<file path="config.mk">
export PLATFORM = asap7
export DESIGN_NAME = spi_shift_reg_ml
export DESIGN_NICKNAME = d
export VERILOG_FILES = /design/src/rtl/spi_shift_pkg.sv /design/src/rtl/spi_lane_sel.sv /design/src/rtl/spi_shift_reg_ml.sv
export SDC_FILE = /design/constraint.sdc
export NUM_CORES = 1
export LEC_CHECK = 0
export BUFFER_PORTS_ARGS = -buffer_cell BUFx2_ASAP7_75t_R
export CAP_MARGIN = 40
export CORE_MARGIN = 2
export CORE_UTILIZATION = 52
export CORNER = TC
export DETAILED_ROUTE_END_ITERATION = 10
export PLACE_DENSITY = 0.79
export SLEW_MARGIN = 20
export SYNTH_ARGS = -nofsm -noshare
export SYNTH_HDL_FRONTEND = slang
export SYNTH_SLANG_ARGS = --single-unit
</file>
<file path="constraint.sdc">
# times in ps, capacitances in fF
create_clock -name wb_clk_in -period 590 [get_ports wb_clk_in]
set_input_delay 177 -clock wb_clk_in [delete_from_list [all_inputs] [get_ports wb_clk_in]]
set_output_delay 177 -clock wb_clk_in [all_outputs]
set_load 2 [all_outputs]
</file>
<file path="src/rtl/spi_shift_pkg.sv">
// spi_shift_pkg: shared types and helpers for the multi-lane SPI shift register
package spi_shift_pkg;
  typedef enum logic {IDLE, XFER} state_t;
  function automatic bit lanes_legal(int lanes);
    return lanes == 1 || lanes == 2 || lanes == 4;
  endfunction
  function automatic int eff_len(int len_v, int max_char, int lanes);
    int l;
    l = len_v == 0 ? max_char : len_v;
    return (l + lanes - 1) / lanes * lanes;
  endfunction
endpackage

</file>
<file path="src/rtl/spi_lane_sel.sv">
// spi_lane_sel: pointer-to-slice select, either extracting a lane group or inserting one
module spi_lane_sel #(
  parameter int W = 32,
  parameter int LANES = 1,
  parameter int PW = 6,
  parameter bit INSERT = 1'b0,
  parameter int OW = LANES
) (
  input  logic [W-1:0]     vec,
  input  logic [PW-1:0]    ptr,
  input  logic [LANES-1:0] ins,
  output logic [OW-1:0]    q
);
  if (INSERT) begin : g_ins
    // replace the LANES-wide slice starting at ptr; out-of-range pointers leave vec intact
    always_comb q = (vec & ~(W'({LANES{1'b1}}) << ptr)) | (W'(ins) << ptr);
  end else begin : g_ext
    logic unused_ins;
    // ins is only meaningful for insertion
    always_comb unused_ins = ^ins;
    // extract the LANES-wide slice starting at ptr
    always_comb q = OW'(vec >> ptr);
  end
endmodule

</file>
<file path="src/rtl/spi_shift_reg_ml.sv">
// spi_shift_reg_ml: parametrised multi-lane SPI master shift register; optional SPI_SHIFT_LOOPBACK_EN adds mosi->rx loopback
module spi_shift_reg_ml
  import spi_shift_pkg::*;
#(
  parameter int MAX_CHAR = 32,
  parameter int LANES = 1,
  parameter int CHAR_LEN_BITS = $clog2(MAX_CHAR)
) (
  input  logic                     wb_clk_in,
  input  logic                     wb_rst,
  input  logic                     go,
  input  logic [CHAR_LEN_BITS-1:0] len,
  input  logic                     lsb,
  input  logic                     rx_negedge,
  input  logic                     tx_negedge,
  input  logic                     cpol_0,
  input  logic                     cpol_1,
  input  logic [MAX_CHAR/8-1:0]    latch,
  input  logic [MAX_CHAR-1:0]      p_in,
  input  logic [LANES-1:0]         miso,
`ifdef SPI_SHIFT_LOOPBACK_EN
  input  logic                     loopback,
`endif
  output logic [LANES-1:0]         mosi,
  output logic [MAX_CHAR-1:0]      p_out,
  output logic                     tip,
  output logic                     last,
  output logic                     done
);
  localparam int CW = $clog2(MAX_CHAR + 1);
  state_t state, state_nxt;
  logic [MAX_CHAR-1:0] data, rx_data;
  logic [CW-1:0] cnt, l_q, l_nxt, ptr;
  logic lsb_q, tx_edge, rx_edge;
  logic [LANES-1:0] tx_grp, rx_grp;
  if (!lanes_legal(LANES) || MAX_CHAR % 8 != 0 || MAX_CHAR % LANES != 0) begin : g_bad_cfg
    $error("spi_shift_reg_ml: LANES must be 1, 2 or 4 and divide MAX_CHAR, a multiple of 8");
  end
  assign tx_edge = tx_negedge ? cpol_1 : cpol_0;
  assign rx_edge = rx_negedge ? cpol_1 : cpol_0;
  assign l_nxt = CW'(eff_len(int'(len), MAX_CHAR, LANES));
  assign ptr = lsb_q ? l_q - cnt : cnt - CW'(LANES);
  assign p_out = data;
`ifdef SPI_SHIFT_LOOPBACK_EN
  assign rx_grp = loopback ? mosi : miso;
`else
  assign rx_grp = miso;
`endif
  spi_lane_sel #(.W(MAX_CHAR), .LANES(LANES), .PW(CW), .INSERT(1'b0), .OW(LANES)) u_tx (
    .vec(data), .ptr(ptr), .ins('0), .q(tx_grp)
  );
  spi_lane_sel #(.W(MAX_CHAR), .LANES(LANES), .PW(CW), .INSERT(1'b1), .OW(MAX_CHAR)) u_rx (
    .vec(data), .ptr(ptr), .ins(rx_grp), .q(rx_data)
  );
  // state register
  always_ff @(posedge wb_clk_in or posedge wb_rst)
    if (wb_rst) state <= IDLE;
    else state <= state_nxt;
  // leave XFER on the rx strobe that captures the final group
  always_comb state_nxt = state == IDLE ? (go ? XFER : IDLE) : (rx_edge && last ? IDLE : XFER);
  // status and serial outputs; pads idle low outside a transfer
  always_comb begin
    tip = state == XFER;
    last = tip && cnt <= CW'(LANES);
    mosi = tip ? tx_grp : '0;
  end
  // data register, group counter and done pulse
  always_ff @(posedge wb_clk_in or posedge wb_rst)
    if (wb_rst) begin
      data <= '0;
      cnt <= '0;
      l_q <= '0;
      lsb_q <= 1'b0;
      done <= 1'b0;
    end else begin
      done <= tip && rx_edge && last;
      if (!tip) begin
        for (int i = 0; i < MAX_CHAR / 8; i++)
          if (latch[i]) data[8*i +: 8] <= p_in[8*i +: 8];
        if (go) begin
          cnt <= l_nxt;
          l_q <= l_nxt;
          lsb_q <= lsb;
        end
      end else begin
        if (rx_edge) data <= rx_data;
        if (rx_edge && last) cnt <= '0;
        else if (tx_edge && !last) cnt <= cnt - CW'(LANES);
      end
    end
endmodule

</file>
==> metrics.txt, run 1 <==
outcome finished with violations; violated checks setup timing; via count 5400; htree depth 2; CTS Hold Bufs 0; vias in the first global route 4712; actual slew at the worst max-slew pin 213 ps; Peak Freq 1570 MHz; # rows 39; Power Internal 0.539 mW; Routability Congestion 0.623; post-DR wirelength/cell 2.34 µm; Cell Area, Synth 60.9 µm²; WHS Endpoint p_out[22]; core area 113 µm²; Top-Level Pins 86; total global-route track usage 8.41%; switching power 0.534 mW; Final Critical Period 636 ps; first drt pass iteration count 4; Clk pwr share 5.5%; final hold slack 57.9 ps; RSZ-0062 raised after global routing yes; clock skew 3.23 ps; Pleak 53.2 nW; DIE AREA 220 µm²; syn avg cell area 0.125 µm²; Synth Instances 489; DR iter-0 viols 146; critical path required time 413 ps; CP startpoint kind flop; Critical Path AT 459 ps; diode count 0; share of layout cells above drive strength 1 36.8%; Root Buffer BUFx4; Max IR drop VDD 6.50 mV; CTS Sinks 47; Setup Crit Path Kind reg2out; Sequential Power Share 17.8%; first-pass GRT wire length 2490 µm; Synth warnings 1; R2R depth 12; Layout area overhead 16.1%; synth unique cells 46; HP Start p_out[22]; MaxCap Viol Count 0; DRC viols 0; Final WS setup -46.0 ps; # port buffers 85; register area share after synthesis 29.3%; post-detail-place hpwl 1250 µm; Num CTS Buffers 5; hold path depth 1; final antenna-violating net count 0; critical path capture point type primary output; Pwr Density 15200 nW/µm²; FF+latch count, synth 47; Worst slew margin 33.3%; crit-path max FO 4; Final Setup Violations 1; final WL 1610 µm; RR Startpoint cnt[0]; final slew viol count 0; Die H 14.8 µm; Final Total Pwr 1.07 mW; pre-CTS setup slack -30.6 ps; Initial Util 53.8%; nets 659; Reg clk slew, reported paths 26 ps; switching portion of total power 49.8%; Die W 14.8 µm; Post-synth ARST share 100%; vias per inst 7.86; Period Utilization, post-route 108%; total grt overflow 0; Clk Latency, worst-skew pair 59 ps; Most used DFF post-synth DFFASRHQNx1; CTS tree built; Final Hold Fails 0; R2R Path End p_out[25]; HP Class reg2reg; Reg2Reg Setup Slack 143 ps; Comb pwr share 76.7%; largest net degree at the start of global routing 48; Clock Tree Buf Depth 2
## state kept, by name, summed over array words and instances (netlist names)
signal / flops
tip: 1
p_out: 32
done: 1
cnt: 6
l_q: 6
lsb_q: 1
## worst max-delay path by stage
stage,start,endpoint,depth (start not counted)
floorplan,cnt[0],mosi,13
global placement,cnt[0],mosi,11
detailed placement,cnt[0],mosi,11
CTS,cnt[0],mosi,13
global route,cnt[0],mosi,13
finish,cnt[0],mosi,13
## metrics by stage
step           instance area (µm²)  setup TNS, ps  utilization, %  cells
6_report                      70.7          -46.0            62.5    687
5_1_grt                       70.7          -55.4            62.5    687
4_1_cts                       70.7          -39.8            62.5    687
3_5_place_dp                  69.5          -30.6            61.4    677
3_3_place_gp                  69.5          -27.6            61.4    677
2_1_floorplan                 63.0          -9.78               -    535
## logic make-up (layout without fill, tap and decap cells)
logic type | Yosys count | after routing | share of synthesized area [%]
flip-flops | 47 | 47 | 29.3
XOR/XNOR | 11 | 11 | 2.92
buffers and inverters | 92 | 166 | 9.53
adder cells (fa/ha/maj) | 2 | 2 | 0.551
AO/OA/AOI/OAI | 186 | 186 | 34.9
other | 1 | 47 | 0.0718
AND/OR/NAND/NOR | 150 | 150 | 22.7
## per-layer routing
metal / share of wire, % / GRT usage (%) / wire, µm / vias up
M1: - / - / - / 1955
M2: 35 / 19.5 / 562 / 2882
M3: 47 / 16.3 / 753 / 508
M4: 14 / 2.81 / 229 / 55
M5: 3.7 / 2.46 / 59 / 0
M6: 0 / 0 / 0 / 0
M7: 0 / 0 / 0 / -
## layout make-up
type                    instances  area (µm²)
repair buffers                100        7.58
fillers                       663        42.4
inverters                      58        2.74
tie cells                      47        2.06
flip-flops and latches         47        17.8
well taps                      78        2.27
multi-input cells             349        37.3
clock buffers                   8       0.933
## power by group through the flow
stage / clock, mW / sequential, mW / combinational (mW)
2_1_floorplan: 0 / 0.180 / 0.722
3_3_place_gp: 0 / 0.193 / 0.788
3_5_place_dp: 0 / 0.193 / 0.796
4_1_cts: 0.0597 / 0.190 / 0.812
5_1_grt: 0.0611 / 0.194 / 0.852
6_report: 0.0586 / 0.191 / 0.823
## critical path: stages, from the launching register on
cell	delay, ps
DFFASRHQNx1	78
INVx5	12
AND2x4	20
FAx1	42
BUFx3	29
NOR2x1	13
AO32x1	39
AO22x2	31
AOI221x1	13
AO221x2	33
OA21x2	22
NAND2x1	8
OA211x2	38
BUFx6f	20
## cell usage in the layout, fill, tap and decap left out, types with 11 or more instances in the layout
master and instances:
DFFASRHQNx1 47, NOR2x1 20, AOI21x1 18, INVx1 54
AND3x1 25, NAND2x1 33, BUFx3 15, OR3x1 11
TIEHIx1 47, AND2x2 25, BUFx2 85, OA21x2 38
AO32x1 20, AO222x2 11, AO21x1 58
## synth_stat cells, types with 2 or more instances
cell type	number	area (µm²)
AND2x2	26	2.27
AND3x1	25	2.19
AND4x1	8	0.816
AND4x2	2	0.233
AND5x1	3	0.350
AO21x1	58	5.07
AO221x1	3	0.437
AO221x2	3	0.481
AO222x2	11	1.92
AO22x1	4	0.525
AO32x1	20	2.33
AOI21x1	18	2.10
AOI221x1	3	0.612
AOI22x1	4	0.583
BUFx2	21	1.53
BUFx3	7	0.612
BUFx6f	4	0.583
DFFASRHQNx1	47	17.8
INVx1	55	2.41
INVx3	2	0.146
NAND2x1	33	2.89
NAND3x1	4	0.642
NOR2x1	20	1.75
OA211x2	5	0.583
OA21x2	38	3.88
OA222x2	2	0.350
OA22x2	3	0.437
OAI21x1	10	1.17
OR2x2	7	0.612
OR3x1	11	0.962
OR4x1	9	0.919
XNOR2x2	8	1.28
XOR2x2	2	0.321
## repair_timing
action	CTS	global route
setup buffers	2	0
setup endpoints to repair	1	1
gates resized for setup	2	0
pin swaps	5	1
(Power assumes the default switching activity.)
==> run 2: changes to the inputs <==
--- a/config.mk
+++ b/config.mk
@@ -7,11 +7,13 @@
 export LEC_CHECK = 0
 export BUFFER_PORTS_ARGS = -buffer_cell BUFx2_ASAP7_75t_R
 export CAP_MARGIN = 40
-export CORE_MARGIN = 2
-export CORE_UTILIZATION = 52
+export CELL_PAD_IN_SITES_DETAIL_PLACEMENT = 1
+export CELL_PAD_IN_SITES_GLOBAL_PLACEMENT = 1
+export CORE_MARGIN = 1.2
+export CORE_UTILIZATION = 40
 export CORNER = TC
 export DETAILED_ROUTE_END_ITERATION = 10
-export PLACE_DENSITY = 0.79
+export PLACE_DENSITY_LB_ADDON = 0.1
 export SLEW_MARGIN = 20
 export SYNTH_ARGS = -nofsm -noshare
 export SYNTH_HDL_FRONTEND = slang
==> run 2 against run 1 <==
  * Setup slack about the same
  * Largest power group unchanged
  * Combinational power grew 2%
  * Sequential power hardly changed
  * Clock power down 2%
  * Final area grew 0.78%
  * Sequential share of layout area down 0.20 points
  * Clock skew grew 0.75 ps
  * The run still ends with setup timing unresolved
  * Sequential cell count is the same
==> metrics.txt, run 2 (synthesized netlist as in run 1, its figures left out) <==
outcome finished with violations; violated checks setup timing; Final Total Pwr 1.09 mW; Comb pwr share 77.1%; Initial Util 40.9%; first drt pass iteration count 4; DIE AREA 217 µm²; largest net degree at the start of global routing 48; CTS Hold Bufs 0; clock skew 3.98 ps; final hold slack 57.0 ps; Routability Congestion 0.597; Clk pwr share 5.3%; first-pass GRT wire length 2670 µm; Largest register FFs 32; commonest non-fill, non-tap cells in the layout 86 x BUFx2, 58 x AO21x1, 54 x INVx1, 47 x DFFASRHQNx1, 47 x TIEHIx1; Final Critical Period 636 ps; CP startpoint kind flop; Root Buffer BUFx4; htree depth 2; Finished Core Util 47.9%; nets 662; switching portion of total power 49.9%; share of layout cells above drive strength 1 37.3%; diode count 0; total grt overflow 0; # fillers 1076; pre-CTS setup slack -36.8 ps; RSZ-0062 raised after global routing yes; area post-placement 69.8 µm²; DRC viols 0; Critical Path AT 459 ps; final antenna-violating net count 0; critical path required time 413 ps; Storage cell area 17.8 µm²; vias in the first global route 4890; Peak Freq 1570 MHz; CTS Sinks 47; final WL 1750 µm; actual slew at the worst max-slew pin 230 ps; Top-Level Pins 86; DR iter-0 viols 122; Die H 14.7 µm; # rows 45; Sequential Power Share 17.6%; Power Internal 0.546 mW; Pwr Density 15300 nW/µm²; Reg clk slew, reported paths 26 ps; MaxCap Viol Count 0; Die W 14.7 µm; HP Class reg2reg; Clk Latency, worst-skew pair 60 ps; core area 149 µm²; Pleak 53.5 nW; Period Utilization, post-route 108%; crit-path max FO 7; Setup Crit Path Kind reg2out; Layout area overhead 17.0%; commonest non-fill, non-tap cell in the layout BUFx2; Final Setup Violations 1; Worst slew margin 28.2%; total global-route track usage 9.85%; Clock Tree Buf Depth 2; Multi-input gate area 37.3 µm²; # port buffers 85; Final Hold Fails 0; Finished Cell Area 71.3 µm²; vias per inst 7.65; CTS tree built; post-route setup TNS -46.0 ps; critical path capture point type primary output; Num CTS Buffers 5; cell count after placement 688; final non-filler cell total 702; post-detail-place hpwl 1350 µm; Max IR drop VDD 3.60 mV; post-DR wirelength/cell 2.49 µm; via count 5370; switching power 0.543 mW; final slew viol count 0; Final WS setup -46.0 ps
==> run 2: metal layers <==
layer | GRT usage, % | routed length, µm
M2 | 24.4 | 722
M3 | 19.2 | 819
M4 | 2.44 | 158
M5 | 1.91 | 46
M6 | 0 | 0
M7 | 0 | 0
==> run 2: critical path, stage by stage (launching register included) <==
cell	delay, ps
DFFASRHQNx1	78
INVx5	13
AND2x4	20
FAx1	42
BUFx3	28
NOR2x1	13
AO32x1	53
AO22x1	40
NOR2x1	12
AO221x2	32
OAI21x1	11
OA211x2	36
BUFx6f	20
==> run 2: cell type report <==
class	instances	share of cell area (%)
clock buffers	8	1.21
inverters	58	3.85
multi-input cells	349	52.4
flip-flops and latches	47	25.0
well taps	90	3.68
tie cells	47	2.88
repair buffers	103	11.0
==> run 2: path summary, 6_finish.rpt <==
path,to,depth (start not counted),startpoint,slack (ps)
worst max-delay path,mosi,12,cnt[0],-46
worst min-delay path,p_out[22],1,p_out[22],57
worst max register to register,p_out[25],13,cnt[0],124
worst min register to register,p_out[22],1,p_out[22],57
max in group asynchronous,p_out[31],2,wb_rst,378
min in group asynchronous,done,2,wb_rst,164
==> run 2: power groups by stage <==
stage / clock network (mW) / registers (mW) / logic [mW]
after global placement: 0 / 0.194 / 0.799
after floorplan: 0 / 0.180 / 0.722
after CTS: 0.0586 / 0.192 / 0.829
after detailed placement: 0 / 0.195 / 0.808
after global routing: 0.0613 / 0.195 / 0.876
final: 0.0574 / 0.192 / 0.840
==> run 2: timing repair <==
action | CTS | global route
endpoints found under the hold margin | 0 | 0
setup endpoints to repair | 1 | 1
gates resized for setup | 2 | 1
setup buffers | 5 | 1
pin swaps | 2 | 3
cloned | 0 | 0
==> run 3: changes to the inputs <==
--- a/config.mk
+++ b/config.mk
@@ -14,6 +14,7 @@
 export CORNER = TC
 export DETAILED_ROUTE_END_ITERATION = 10
 export PLACE_DENSITY_LB_ADDON = 0.1
+export REMOVE_ABC_BUFFERS = 1
 export SLEW_MARGIN = 20
 export SYNTH_ARGS = -nofsm -noshare
 export SYNTH_HDL_FRONTEND = slang
==> run 3 against run 2 <==
  * The flow still finishes with violations (setup timing)
  * Non-clock buffer count down 3
  * Clock skew fell by 0.76 ps
  * Maximum frequency grew 1.3%
  * First-iteration DRC count is 15% lower
  * Setup slack gained 8.2 ps
  * Critical path depth up 1
  * Via count decreased by 0.84%
==> metrics.txt, run 3 (synthesized netlist as in run 1, its figures left out) <==
outcome finished with violations; violated checks setup timing; HP Start p_out[22]; Sequential Power Share 18.1%; commonest non-fill, non-tap cells in the layout 85 x BUFx2, 58 x AO21x1, 54 x INVx1, 47 x DFFASRHQNx1, 47 x TIEHIx1; critical path required time 413 ps; peak per-stage delay on the critical path 72 ps; Clk Latency, worst-skew pair 59 ps; RR Startpoint lsb_q; critical path capture point type primary output; post-route setup TNS -37.8 ps; post-detail-place hpwl 1340 µm; Die W 14.7 µm; Final WS setup -37.8 ps; CTS Sinks 47; Top-Level Pins 86; diode count 0; commonest non-fill, non-tap cell in the layout BUFx2; # rows 45; Max IR drop VDD 4.08 mV; DIE AREA 217 µm²; Power Internal 0.528 mW; Num CTS Buffers 5; Peak Freq 1590 MHz; crit-path max FO 4; Routability Congestion 0.585; Reg2Reg Setup Slack 147 ps; post-DR wirelength/cell 2.51 µm; R2R depth 9; core area 149 µm²; Largest register FFs 32; RSZ-0062 raised after global routing yes; Clock Tree Buf Depth 2; final antenna-violating net count 0; hold path depth 1; nets 659; critical-path cell list INVx3 > AND2x4 > FAx1 > BUFx3 > NOR2x1 > AO32x1 > AO22x2 > AOI221x1 > AO221x2 > OA21x2 > NAND2x1 > OA211x2 > BUFx6f; Final Total Pwr 1.07 mW; cell count after placement 689; Final Hold Fails 0; pre-CTS setup slack -30.9 ps; Die H 14.7 µm; CTS Hold Bufs 0; Pwr Density 15100 nW/µm²; Pleak 52.7 nW; first-pass GRT wire length 2680 µm; Clk pwr share 4.5%; Setup Crit Path Kind reg2out; # port buffers 85; Critical Path AT 451 ps; Worst slew margin 32.0%; Reg clk slew, reported paths 27 ps; final WL 1750 µm; actual slew at the worst max-slew pin 217 ps; Period Utilization, post-route 106%; WHS Endpoint p_out[22]; share of layout cells above drive strength 1 36.7%; largest net degree at the start of global routing 48; Final Critical Period 628 ps; final non-filler cell total 697; Initial Util 40.9%; switching portion of total power 50.5%; first drt pass iteration count 3; HP Class reg2reg; R2R Path End p_out[25]; total global-route track usage 9.81%; Root Buffer BUFx4; vias per inst 7.64; Final Setup Violations 1; DRC viols 0; total grt overflow 0; htree depth 2; CTS tree built; switching power 0.538 mW; CP startpoint kind flop; MaxCap Viol Count 0; via count 5325; Slowest cell on crit path DFFASRHQNx1; clock skew 3.22 ps; DR iter-0 viols 104; Layout area overhead 16.1%; final slew viol count 0; vias in the first global route 4929; Comb pwr share 77.4%
-- run 3: timing repair --
item                                    4_1_cts  5_1_grt
pin swaps                                     3        3
endpoints found under the setup margin        1        1
setup buffers                                 2        0
gates resized for setup                       3        2
-- run 3: final cells by class --
cell class | count | area, µm²
Fill cell | 1053 | 78.2
Multi-Input combinational cell | 349 | 37.3
Sequential cell | 47 | 17.8
Timing Repair Buffer | 100 | 7.58
Inverter | 58 | 2.71
Tap cell | 90 | 2.62
Tie cell | 47 | 2.06
Clock buffer | 6 | 0.583
-- run 3: how the worst max path moves through the flow --
stage / from / to / slack, ps / cells after the start
after floorplan: cnt[0] / mosi / -56 / 11
after global placement: cnt[0] / mosi / -27 / 11
final: cnt[0] / mosi / -38 / 13
after global routing: cnt[0] / mosi / -56 / 13
after detailed placement: cnt[0] / mosi / -31 / 11
after CTS: cnt[0] / mosi / -39 / 13
-- run 3: worst max-delay path, delay by kind of cell (launching register included) --
kind / cells / cell delay [ps]
compound gates: 6 / 176
fa+ha+maj: 1 / 42
simple gates: 3 / 39
flops: 1 / 72
buf+inv: 3 / 61
-- run 3: power by group through the flow --
stage	registers, mW	clock network (mW)	logic (mW)
finish	0.193	0.0478	0.826
global placement	0.195	0	0.797
global route	0.196	0.0516	0.863
CTS	0.193	0.0485	0.818
floorplan	0.209	0	0.629
detailed placement	0.196	0	0.806
-- run 3: stage by stage --
stage	utilization [%]	instance area [µm²]	hold slack (ps)
2_1_floorplan	-	59.8	56.1
3_3_place_gp	46.9	69.8	58.1
3_5_place_dp	46.9	69.8	59.0
4_1_cts	47.4	70.6	58.1
5_1_grt	47.5	70.7	60.1
6_report	47.5	70.7	57.5
-- run 3: layer usage --
layer	track usage (%)	wire length, µm
M6	0	0
M7	0	0
M3	19.6	826
M2	23.6	732
M5	1.79	40
M4	2.57	151
